**src/rtl/chan_readout_sched.sv**
```systemverilog
// Post-EOS readout sequencer: scans enabled channels in ascending order, one
// request at a time, with per-channel timeout, downstream pause and EOS overrun flag.
`timescale 1ns/1ps
module chan_readout_sched #(
    parameter int CHAN    = 8,
    parameter int SEL_W   = 3,
    parameter int TO_BITS = 16,
    parameter int TIMEOUT = 4000,
    parameter int GAP_CYC = 2
) (
    input  logic             CLK,
    input  logic             RST,
    input  logic             EOS,
    input  logic [CHAN-1:0]  CHAN_EN,
    input  logic [CHAN-1:0]  RODONE_n,
    input  logic             RD_ALLOW,
    output logic [CHAN-1:0]  RD_REQUEST,
    output logic [SEL_W-1:0] SEL,
    output logic             BUSY,
    output logic             SCAN_DONE,
    output logic [CHAN-1:0]  TIMEOUT_ERR,
    output logic             EOS_OVR
);
    // state  | meaning
    // IDLE   | waiting for an EOS rising edge
    // SELECT | latch lowest pending channel into SEL, load timeout timer
    // READ   | request selected channel until done or timeout
    // GAP    | GAP_CYC quiet cycles between channels
    // DONE   | SCAN_DONE high for one cycle, BUSY drops on exit
    typedef enum logic [2:0] {
        S_IDLE   = 3'd0,
        S_SELECT = 3'd1,
        S_READ   = 3'd2,
        S_GAP    = 3'd3,
        S_DONE   = 3'd4
    } state_t;

    localparam int                 GAP_W    = (GAP_CYC > 1) ? $clog2(GAP_CYC) : 1;
    localparam logic [TO_BITS-1:0] TO_LOAD  = TO_BITS'(TIMEOUT - 1);
    localparam logic [GAP_W-1:0]   GAP_LOAD = GAP_W'(GAP_CYC - 1);

    state_t             state;
    logic               eos_d;
    logic               eos_rise;
    logic [CHAN-1:0]    pend;
    logic [TO_BITS-1:0] timer;
    logic [GAP_W-1:0]   gap_cnt;

    function automatic logic [SEL_W-1:0] lowest_idx(input logic [CHAN-1:0] v);
        lowest_idx = '0;
        for (int i = CHAN - 1; i >= 0; i--) begin
            if (v[i]) lowest_idx = SEL_W'(i);
        end
    endfunction

    assign eos_rise = EOS & ~eos_d;

    always_comb begin
        RD_REQUEST = '0;
        if (state == S_READ && RD_ALLOW) RD_REQUEST[SEL] = 1'b1;
    end

    // timer is a down-counter loaded with TIMEOUT-1; terminal count at zero
    always_ff @(posedge CLK or posedge RST) begin
        if (RST) begin
            state       <= S_IDLE;
            eos_d       <= 1'b0;
            pend        <= '0;
            timer       <= '0;
            gap_cnt     <= '0;
            SEL         <= '0;
            BUSY        <= 1'b0;
            SCAN_DONE   <= 1'b0;
            TIMEOUT_ERR <= '0;
            EOS_OVR     <= 1'b0;
        end else begin
            eos_d     <= EOS;
            SCAN_DONE <= 1'b0;
            if (eos_rise && state != S_IDLE) EOS_OVR <= 1'b1;

            case (state)
                S_IDLE: begin
                    if (eos_rise) begin
                        if (CHAN_EN != '0) begin
                            pend        <= CHAN_EN;
                            TIMEOUT_ERR <= '0;
                            EOS_OVR     <= 1'b0;
                            BUSY        <= 1'b1;
                            state       <= S_SELECT;
                        end else begin
                            SCAN_DONE <= 1'b1;
                        end
                    end
                end
                S_SELECT: begin
                    SEL   <= lowest_idx(pend);
                    timer <= TO_LOAD;
                    state <= S_READ;
                end
                S_READ: begin
                    if (!RODONE_n[SEL]) begin
                        pend[SEL] <= 1'b0;
                        gap_cnt   <= GAP_LOAD;
                        state     <= S_GAP;
                    end else if (RD_ALLOW) begin
                        if (timer == '0) begin
                            TIMEOUT_ERR[SEL] <= 1'b1;
                            pend[SEL]        <= 1'b0;
                            gap_cnt          <= GAP_LOAD;
                            state            <= S_GAP;
                        end else begin
                            timer <= timer - TO_BITS'(1);
                        end
                    end
                end
                S_GAP: begin
                    if (gap_cnt == '0) begin
                        if (pend != '0) begin
                            state <= S_SELECT;
                        end else begin
                            SCAN_DONE <= 1'b1;
                            state     <= S_DONE;
                        end
                    end else begin
                        gap_cnt <= gap_cnt - GAP_W'(1);
                    end
                end
                S_DONE: begin
                    BUSY  <= 1'b0;
                    state <= S_IDLE;
                end
                default: state <= S_IDLE;
            endcase
        end
    end
endmodule

```
**config.mk**
```make
export PLATFORM = asap7
export DESIGN_NAME = chan_readout_sched
export DESIGN_NICKNAME = d
export VERILOG_FILES = /design/src/rtl/chan_readout_sched.sv
export SDC_FILE = /design/constraint.sdc
export NUM_CORES = 1
export LEC_CHECK = 0
export BUFFER_PORTS_ARGS = -buffer_cell BUFx2_ASAP7_75t_R
export CELL_PAD_IN_SITES_DETAIL_PLACEMENT = 0
export CELL_PAD_IN_SITES_GLOBAL_PLACEMENT = 1
export CORE_UTILIZATION = 49
export CORNER = WC
export DETAILED_ROUTE_END_ITERATION = 10
export PLACE_DENSITY_LB_ADDON = 0.1
export SYNTH_ARGS = -nofsm -noshare
export SYNTH_HDL_FRONTEND = slang
export SYNTH_SLANG_ARGS = --single-unit
export TNS_END_PERCENT = 1
```
**constraint.sdc**
```tcl
# times in ps, capacitances in fF
create_clock -name CLK -period 950 [get_ports CLK]
set_input_delay 47.5 -clock CLK [delete_from_list [all_inputs] [get_ports CLK]]
set_output_delay 47.5 -clock CLK [all_outputs]
set_load 10 [all_outputs]
```
# Word level (Yosys, flattened, before mapping)
# Index checks and enable logic that the tools add are counted.
# totals
register_bits	43
input_bits	20
output_inout_bits	22
word_cells	104
# op_classes
add_sub_neg	2
magnitude_cmp	2
eq_ne	13
mux	54
bitwise	5
reduce_logical	18
# op_table
op	n
8-bit 2-to-1 mux	11
16-bit 2-to-1 mux	3
3-bit 2-to-1 mux	15
16-bit one-hot mux with 2 select lines	1
8-bit one-hot mux with 2 select lines	2
16-bit zero test	1
1-bit 2-to-1 mux	16
8-bit nonzero test	2
16-bit by 1-bit subtractor with 16-bit output, second input constant	1
3-bit one-hot mux with 4 select lines	1
2-bit != test, second input constant	5
5-bit AND reduction	2
8-bit AND	1
8-bit NOT	1
8-bit OR	1
2-bit nonzero test	4
3-bit by 2-bit == test with 1-bit output, second input constant	2
1-bit one-hot mux with 2 select lines	3
3-bit AND reduction	2
6-bit AND reduction	1
3-bit by 4-bit less-than comparator with 1-bit output, second input constant	1
2-bit by 1-bit != test with 1-bit output, second input constant	2
4-bit AND reduction	1
1-bit binary-select mux with 3-bit select	1
other kinds (12)	14

# Depth between registers and ports, before layout
# Gate-level depths: netlist (run 1).
# logic_depth
word_depth	10
ltp_mapped	10
depth_no_buf	7

# Worst setup path before layout (run 1)
# No wires, ideal clock.
# synth_timing
path_kind	flip-flop to flip-flop
start	register SEL[2]
end	register timer[14]
arrival_ps	497.6
path_slack_ps	411.5
stages_incl_launch_ff	10
period_less_slack_ps	538.5
cell_sequence	DFFASRHQNx1 > BUFx3 > INVx1 > AND2x2 > AO222x2 > OA21x2 > OA21x2 > BUFx12f > OA21x2 > OAI22x1
# synth_via
elab_chain_len	4
# synth_lines
element	line_no	rtl
start, declared	18	output logic [SEL_W-1:0] SEL,
start signal, assigned	96	SEL <= lowest_idx(pend);
1-bit binary-select mux with 3-bit select	101	if (!RODONE_n[SEL]) begin
1-bit 2-to-1 mux (implied by the code)	101	
2-bit by 1-bit != test with 1-bit output (no line)	--	
4-bit AND reduction (no line)	--	
end signal, assigned	112	timer <= timer - TO_BITS'(1);
end, declared	46	logic [TO_BITS-1:0] timer;
# Every way passes these cells. The select of a mux whose other input is x is not followed.
# A chain may end at the register's enable or synchronous reset.

# Worst setup path after layout (run 1)
# layout_timing
start	register SEL[1]
end	register timer[6]
# The elaborated chain is that of the path after synthesis.

==> metrics, run 1 <==
I/O pin total 42; CP Capture Point timer[6]$_DFFE_PP0P_; post-synthesis register bit count 43; Wirelength per Cell 1.765 um; Tot GR Track Use 0.08169; drt total wl 743 um; worst r2r src SEL[1]$_DFFE_PP0P_; Post-CTS Setup Repair Bufs 0; Final Hold Viols 0; count leader, synth DFFASRHQNx1; # fillers 458; Hold Path Class input port to register; Seq/Total Area, Yosys 0.4342; synth warn 1; root buf cell BUFx2; vias 2815; Max Freq 1730 MHz; GR Overflow Total 0; first-pass GRT wire length 1.199 mm; Buffers on Ports 41; Inst Count DP 403; Core ar. 75.12 um^2; largest net degree at the start of global routing 24; CTS tree done; final antenna-violating net count 0; Clock Skew 9.069 ps; Initial Util 0.4998; 1st-iter DRT viols 68; critical path type register to register; Via density 6.686; drt drc 0; CP bufs+invs 1; Post-synth ARST share 1.000; DP HPWL 557.1 um; Peak VDD IR 0.9906 mV; CTS buffer count 5; Layout area overhead 16.85%; crit-path cells INVx1 > AND2x2 > AO222x2 > OA21x2 > OA21x2 > OA21x2 > OAI22x1; Worst setup EP type register; top cells by count, synth 43 x DFFASRHQNx1, 40 x INVx1, 28 x AO21x1; Slew @ Worst Pin 159.9 ps; Final Max Slew Viols 0; CP max FO 15; CP arrival 626 ps; clock transition at the registers of the reported paths 60 ps; status completed; Post-Syn Area 37.54 um^2; CP Launch Type register; P_leak 424.2 nW; clock sink count 43; max-cap violation count 0; Final Cycle Share 0.6083; syn avg cell area 0.1355 um^2; required time worst endpoint 998 ps; nets 377; Worst-Skew Late Latency 81 ps; die height 10.75 um; top post-synthesis cells by area DFFASRHQNx1 43%, AO21x1 6.5%, INVx1 4.7%, AND3x1 4.2%, AO32x1 4.0%; hold buffers post-CTS 11; fraction of layout cells with a size suffix above 1 0.2885; Worst Setup SP SEL[1]$_DFFE_PP0P_; final setup fails 0; Synth top area share 0.4342; drt pass-1 iters 4; Synth area leader DFFASRHQNx1; die width 10.75 um; R2R Setup Slk 372 ps; CTS resizes 0; synth unique cells 30; minimum clock period after layout 577.9 ps; vias in the first global route 2472; dominant synthesized flop cell DFFASRHQNx1; Syn Inst Count 277; Final GP Congestion 0.5515; Rel. slew slack 0.5004; Levels on crit path 7; Critical-path top delay cell DFFASRHQNx1; worst reg2reg endpoint timer[6]$_DFFE_PP0P_; most used cell along the critical path OA21x2; Rows 32; slowest stage delay, CP 155 ps; Crit path max-delay family compound AO/OA/AOI/OAI gates; dpl cell area 42.33 um^2; pwr dens 4070 nW/um^2; RSZ-0062 raised after global routing no; final instance area 43.87 um^2; reg2reg path depth 7; setup_tns 0 ps; non-filler cells, final 421; worst hold slack 13.82 ps; die area 115.6 um^2; Ant. Diodes 0; CTS Buffer Depth 2; H-tree levels 2
==> area by class of cell <==
| cell class | instances | area [um^2] | share of cell area |
|---|---|---|---|
| Clock buffer | 7 | 0.7436 | 0.01695 |
| Inverter | 40 | 1.764 | 0.04021 |
| Multi-Input combinational cell | 171 | 17.45 | 0.3978 |
| Sequential cell | 43 | 16.30 | 0.3716 |
| Tap cell | 64 | 1.866 | 0.04254 |
| Tie cell | 43 | 1.881 | 0.04287 |
| Timing Repair Buffer | 53 | 3.864 | 0.08807 |
==> cell families after synthesis <==
kind of cell / count (synthesis) / synth area share
AOI/OAI and AO/OA: 88 / 0.2524
buffers and inverters: 62 / 0.09981
DFF: 43 / 0.4342
other: 1 / 0.001165
and+or+nand+nor: 83 / 0.2124
==> worst min-delay path, delay by kind of cell <==
kind | cells | cell delay, ps
buffers and inverters | 3 | 80
==> worst min-delay path by stage <==
stage                     startpoint               to  slack (ps)  cells after the start
after floorplan                  EOS  eos_d$_DFF_PP0_          29                      0
after global placement           EOS  eos_d$_DFF_PP0_          58                      1
after detailed placement         EOS  eos_d$_DFF_PP0_          58                      1
after CTS                        EOS  eos_d$_DFF_PP0_          10                      3
after global routing             EOS  eos_d$_DFF_PP0_           9                      3
final                            EOS  eos_d$_DFF_PP0_          14                      3
==> where the power goes <==
part / total, mW / switching, mW / internal [mW]
Combinational: 0.102 / 0.0595 / 0.0417
Clock: 0.0234 / 0.0129 / 0.0105
Sequential: 0.0537 / 0.0107 / 0.0429
Total: 0.179 / 0.0832 / 0.0950
==> layer usage <==
layer	share of wire	GRT usage	vias up	wire length, um
M7	0	0	-	0
M6	0	0	0	0
M1	-	-	1070	-
M2	0.43	0.2130	1572	317
M4	0.097	0.02331	16	72
M5	0.022	0.01938	0	16
M3	0.45	0.1472	157	337
==> placed cells by master, fill, tap and decap left out, drive strengths merged, types with 3 or more instances in the layout <==
master	n
AO21	28
NOR2	12
NAND2	15
AOI21	11
AO32	13
OR2	3
AND2	13
OA21	14
TIEHI	43
INV	40
BUF	60
AND4	10
OR4	4
OAI22	3
OR3	5
OAI21	11
DFFASRHQN	43
OA211	4
AND3	18
AND5	3
==> stage by stage <==
stage	power (mW)	setup WS, ps	utilization
2_1_floorplan	0.1517	411.5	-
3_3_place_gp	0.1547	393.5	0.5635
3_5_place_dp	0.1550	387.0	0.5635
4_1_cts	0.1788	374.8	0.5840
5_1_grt	0.1861	357.4	0.5840
6_report	0.1786	372.1	0.5840
==> sequential cells by signal, indices dropped and copies added (netlist names) <==
| signal | cells |
|---|---|
| timer | 16 |
| EOS_OVR | 1 |
| eos_d | 1 |
| state | 3 |
| pend | 8 |
| BUSY | 1 |
| SCAN_DONE | 1 |
| TIMEOUT_ERR | 8 |
| SEL | 3 |
| gap_cnt | 1 |
Note: power is estimated with default switching activity, not from simulation.
==> run 2: changes to the inputs <==
Settings changed: ABC_AREA set to 1, CORE_UTILIZATION 49 to 47.
Clock period 950 ps to 600 ps, I/O delays scaled along.
==> run 2 against run 1 <==
Sequential power is 110% higher. Total power rose to 2.5 times the previous value. Area after synthesis is 25% higher. Final area increased by 24%. Worst hold slack worse by 10 ps. Clock-buffer cell count did not move. First-iteration DRC count is 35% lower. Synthesized cell count rose by 38%. Utilization decreased by 2.2 points. Routed wire length increased by 29%. Register-to-register slack got worse by 280 ps. Critical endpoint is now RD_REQUEST[0]. Largest cell class unchanged. Largest power group unchanged. Highest routed layer unchanged.
==> metrics, run 2 <==
M3 wire len 442 um; die height 12.01 um; crit-path cells INVx2 > NAND2x2 > NOR2x1 > BUFx3 > AND5x1 > BUFx2; simple-gate share of the synthesized area 0.2780; Final GP Congestion 0.5391; required time worst endpoint 570 ps; CTS tree done; Post-synth ARST share 1.000; Ant. Diodes 0; Wirelength per Cell 1.774 um; Worst setup EP type output pin; Clock Skew 10.45 ps; Slew @ Worst Pin 213.3 ps; most common cell after layout, fill and taps aside OAI21x1; I/O pin total 42; CTS buffer count 5; adder-cell share of the synthesized area 0; Core ar. 96.58 um^2; Via density 6.474; CTS Buffer Depth 2; Top reg by flops timer; Rel. slew slack 0.3336; slowest stage delay, CP 129 ps; fraction of layout cells with a size suffix above 1 0.2009; post-synthesis compound-gate area fraction 0.2814; CP Launch Type register; Worst-Skew Late Latency 84 ps; Synth top area share 0.3465; Final Max Slew Viols 0; Synth area leader DFFASRHQNx1; final antenna-violating net count 0; H-tree levels 2; GR Overflow Total 0; synth unique cells 28; Max Freq 1809 MHz; Rows 36; Top Layer Used M5; root buf cell BUFx2; Reg area 16.30 um^2; drt drc 0; die area 144.1 um^2; hold buffers post-CTS 4; max FFs per register 16; Peak VDD IR 3.152 mV; first-pass GRT wire length 1.593 mm; Initial Util 0.4872; Hold Path Class input port to register; 1st-iter DRT viols 44; die width 12.01 um; status completed; synth warn 1; minimum clock period after layout 552.9 ps; CP max FO 29; P_leak 508.5 nW; largest family of logic cells by synthesized area compound AO/OA/AOI/OAI gates; clock sink count 43; critical path type register to output pin; largest net degree at the start of global routing 31; CP arrival 523 ps; max-cap violation count 0; pwr dens 8333 nW/um^2; dominant synthesized flop cell DFFASRHQNx1; drt pass-1 iters 4; drt total wl 958 um; top cells by count, synth 65 x OAI21x1, 59 x INVx1, 55 x NAND2x1; clock transition at the registers of the reported paths 65 ps; final setup fails 0; nets 487; post-synthesis register bit count 43; # fillers 573; top post-synthesis cells by area DFFASRHQNx1 35%, OAI21x1 16%, NAND2x1 10%, INVx1 5.5%, AO21x1 5.4%; CTS resizes 0; Critical-path top delay cell DFFASRHQNx1; Post-CTS Setup Repair Bufs 0; highest-count cells in the layout ignoring fill and taps 65 x OAI21x1, 59 x BUFx2, 58 x INVx1; Top Registers timer x16, TIMEOUT_ERR x8, pend x8; post-synthesis xor/xnor area fraction 0; RSZ-0062 raised after global routing no; Layout area overhead 15.37%; Syn Inst Count 381; Final Cycle Share 0.9215; setup_tns 0 ps; DR WL M4 77 um; count leader, synth OAI21x1; syn avg cell area 0.1235 um^2; vias in the first global route 3232; Seq/Total Area, Yosys 0.3465; area taken by multi-input logic gates 26.32 um^2; Final Hold Viols 0; DP HPWL 708.9 um; Post-Syn Area 47.05 um^2; Buffers on Ports 41; wire length on M2 417 um; worst hold slack 3.379 ps; Tot GR Track Use 0.08252; vias 3496
==> run 2: final cells by class <==
type                    count  area share
repair buffers             55     0.07548
well taps                  72     0.03868
multi-input cells         256      0.4848
tie cells                  43     0.03465
clock inverters             1    0.001612
inverters                  63     0.05265
flip-flops and latches     43      0.3003
clock buffers               7     0.01182
==> run 2: worst max-delay path: cells and delay by family, from the launching register on <==
family        cells  cell delay [ps]
simple gates      3              131
flops             1              129
buf+inv           3              176
==> run 2: per-layer routing <==
metal | vias up | track usage
M1 | 1375 | -
M2 | 1917 | 0.2129
M3 | 178 | 0.1563
M4 | 26 | 0.01765
M5 | 0 | 0.01684
M6 | 0 | 0
M7 | - | 0
==> run 2: metrics by stage <==
step	worst slack, ps	power [mW]	cell area, um^2	cells	util
2_1_floorplan	139.9	0.3881	48.89	423	-
3_3_place_gp	105.5	0.4166	53.11	526	0.5500
3_5_place_dp	101.1	0.4183	53.11	526	0.5500
4_1_cts	45.08	0.4544	54.14	538	0.5605
5_1_grt	23.87	0.4739	54.28	540	0.5620
6_report	47.08	0.4523	54.28	540	0.5620
==> run 2: kinds of logic (layout without fill, tap and decap cells) <==
| group | count (synthesis) | count (layout) |
|---|---|---|
| AND/OR/NAND/NOR | 136 | 136 |
| buffers and inverters | 81 | 126 |
| AO/OA/AOI/OAI | 120 | 120 |
| flip-flops | 43 | 43 |
| other | 1 | 43 |
==> run 2: power breakdown <==
part           switching [mW]  internal, mW
clock                  0.0224        0.0142
sequential             0.0206        0.0925
combinational           0.206        0.0967
==> run 2: path summary, 6_finish.rpt <==
path / end / slack (ps) / from / cells past startpoint
max: RD_REQUEST[0] / 47 / state[1]$_DFFE_PP0P_ / 6
min: pend[3]$_DFFE_PP0P_ / 3 / CHAN_EN[3] / 4
max reg2reg: timer[14]$_DFFE_PP0P_ / 91 / SEL[0]$_DFFE_PP0P_ / 9
min reg2reg: gap_cnt$_DFFE_PP0P_ / 85 / gap_cnt$_DFFE_PP0P_ / 1
max in group asynchronous: pend[7]$_DFFE_PP0P_ / 424 / RST / 4
min in group asynchronous: SCAN_DONE$_DFF_PP0_ / 14 / RST / 3
==> run 3: changes to the inputs <==
Settings changed: CORE_UTILIZATION 47 to 42.
Clock period 600 ps to 478 ps, I/O delays scaled along.
==> run 3 against run 2 <==
Non-clock buffer count up 17. Total power up 30%. Sequential power up 25%. Via count up 1.7%. Register-to-register slack worse by 74 ps. Final cell count up 3.9%. Setup slack worse by 30 ps. Critical path depth up 3. Routed wire length up 2.1%. Clock-buffer cell count up 1. Sequential share of layout area down 1.1 points. Critical path type is now register to register. Critical endpoint is now timer[10]$_DFFE_PP0P_. Largest cell class unchanged.
==> metrics, run 3 (synthesis results as in run 2) <==
required time worst endpoint 531 ps; final setup fails 0; Worst setup EP type register; critical path type register to register; # fillers 627; CTS tree done; die area 158.4 um^2; Via density 6.337; die width 12.58 um; Initial Util 0.4355; RSZ-0062 raised after global routing yes; Peak VDD IR 4.203 mV; R2R Setup Slk 17 ps; Buffers on Ports 41; Top Registers timer x16, TIMEOUT_ERR x8, pend x8; pwr dens 10410 nW/um^2; most used cell along the critical path OAI21x1; root buf cell BUFx2; Max Freq 2168 MHz; Final Max Slew Viols 0; Core ar. 108.0 um^2; clock sink count 43; CTS buffer count 5; CP Launch Type register; Reg area 16.30 um^2; DP HPWL 725.3 um; Ant. Diodes 0; drt pass-1 iters 4; most common cell after layout, fill and taps aside OAI21x1; Rel. slew slack 0.5437; M3 wire len 479 um; max FFs per register 16; Slew @ Worst Pin 146.0 ps; reg2reg path depth 9; worst reg2reg endpoint timer[10]$_DFFE_PP0P_; area taken by multi-input logic gates 26.38 um^2; crit-path cells BUFx3 > NAND2x1 > INVx1 > OAI21x1 > AOI21x1 > NOR2x1 > OAI21x1 > NAND2x2 > OAI21x1; DR WL M4 64 um; max-cap violation count 0; I/O pin total 42; Layout area overhead 19.58%; CTS Buffer Depth 2; Worst Setup SP SEL[0]$_DFFE_PP0P_; minimum clock period after layout 461.2 ps; highest-count cells in the layout ignoring fill and taps 65 x OAI21x1, 63 x BUFx2, 58 x INVx1; Worst-Skew Late Latency 84 ps; fraction of layout cells with a size suffix above 1 0.2309; drt total wl 978 um; 1st-iter DRT viols 47; largest net degree at the start of global routing 30; status completed; vias 3555; CP max FO 16; Final Cycle Share 0.9649; drt drc 0; vias in the first global route 3343; Hold Path Class input port to register; Clock Skew 8.796 ps; Final GP Congestion 0.5236; final antenna-violating net count 0; Wirelength per Cell 1.743 um; slowest stage delay, CP 122 ps; CP arrival 514 ps; nets 504; H-tree levels 2; worst hold slack 10.02 ps; CP Capture Point timer[10]$_DFFE_PP0P_; Rows 38; Top reg by flops timer; fin util 0.5208; Critical-path top delay cell DFFASRHQNx1; first-pass GRT wire length 1.604 mm; wire length on M2 411 um; Final Hold Viols 0; P_leak 554.6 nW; GR Overflow Total 0; die height 12.58 um; clock transition at the registers of the reported paths 60 ps; Tot GR Track Use 0.07643; worst r2r src SEL[0]$_DFFE_PP0P_
## run 3: cell count changes in the layout (fill, tap and decap cells not counted), sizes merged
cell / delta
INV: -1
BUF: +18
## run 3: cell type report
class | instances | share of cell area
inverters | 63 | 0.05079
multi-input cells | 256 | 0.4688
repair buffers | 72 | 0.1052
clock buffers | 8 | 0.01270
tie cells | 43 | 0.03343
flip-flops and latches | 43 | 0.2897
well taps | 76 | 0.03939
## run 3: how the worst min path moves through the flow
stage,from,slack (ps),cells after the start,endpoint
4_1_cts,EOS,5,4,eos_d$_DFF_PP0_
3_3_place_gp,EOS,32,1,eos_d$_DFF_PP0_
6_report,EOS,10,4,eos_d$_DFF_PP0_
2_1_floorplan,EOS,5,0,eos_d$_DFF_PP0_
3_5_place_dp,EOS,33,1,eos_d$_DFF_PP0_
5_1_grt,EOS,0.7,4,eos_d$_DFF_PP0_
## run 3: critical path: cells and delay by family (launching register included)
kind                   cells  cell delay, ps
buffers and inverters      2              71
AND/OR/NAND/NOR            3             112
flip-flops                 1             122
AO/OA/AOI/OAI              4             122
## run 3: through the flow
stage          setup TNS, ps  cell area (um^2)  total power [mW]  setup slack (ps)  instances
3_3_place_gp               0             53.96            0.5312             7.215        539
6_report                   0             56.26            0.5858             16.80        561
5_1_grt               -18.91             56.26            0.6144            -3.273        561
4_1_cts                    0             55.83            0.5829            0.9999        560
2_1_floorplan              0             48.89            0.4870             17.92        423
3_5_place_dp               0             53.96            0.5335             2.638        539
## run 3: metal layers
metal / vias up / GRT usage / share of wire
M6: 0 / 0 / 0
M7: - / 0 / 0
M3: 150 / 0.1511 / 0.49
M5: 0 / 0.01781 / 0.024
M4: 27 / 0.01849 / 0.065
M2: 1969 / 0.1857 / 0.42
M1: 1409 / - / -
## run 3: what timing repair did
item,CTS,global route
hold buffers,13,0
endpoints found under the hold margin,29,0
gates resized for setup,10,9
setup buffers,0,1
endpoints found under the setup margin,13,34
pin swaps,1,2
## run 3: power by group
| part | switching [mW] | internal (mW) | leakage, nW |
|---|---|---|---|
| clock network | 0.0273 | 0.0184 | 10.8 |
| logic | 0.263 | 0.136 | 450 |
| registers | 0.0244 | 0.116 | 94.1 |
| total | 0.315 | 0.270 | 555 |
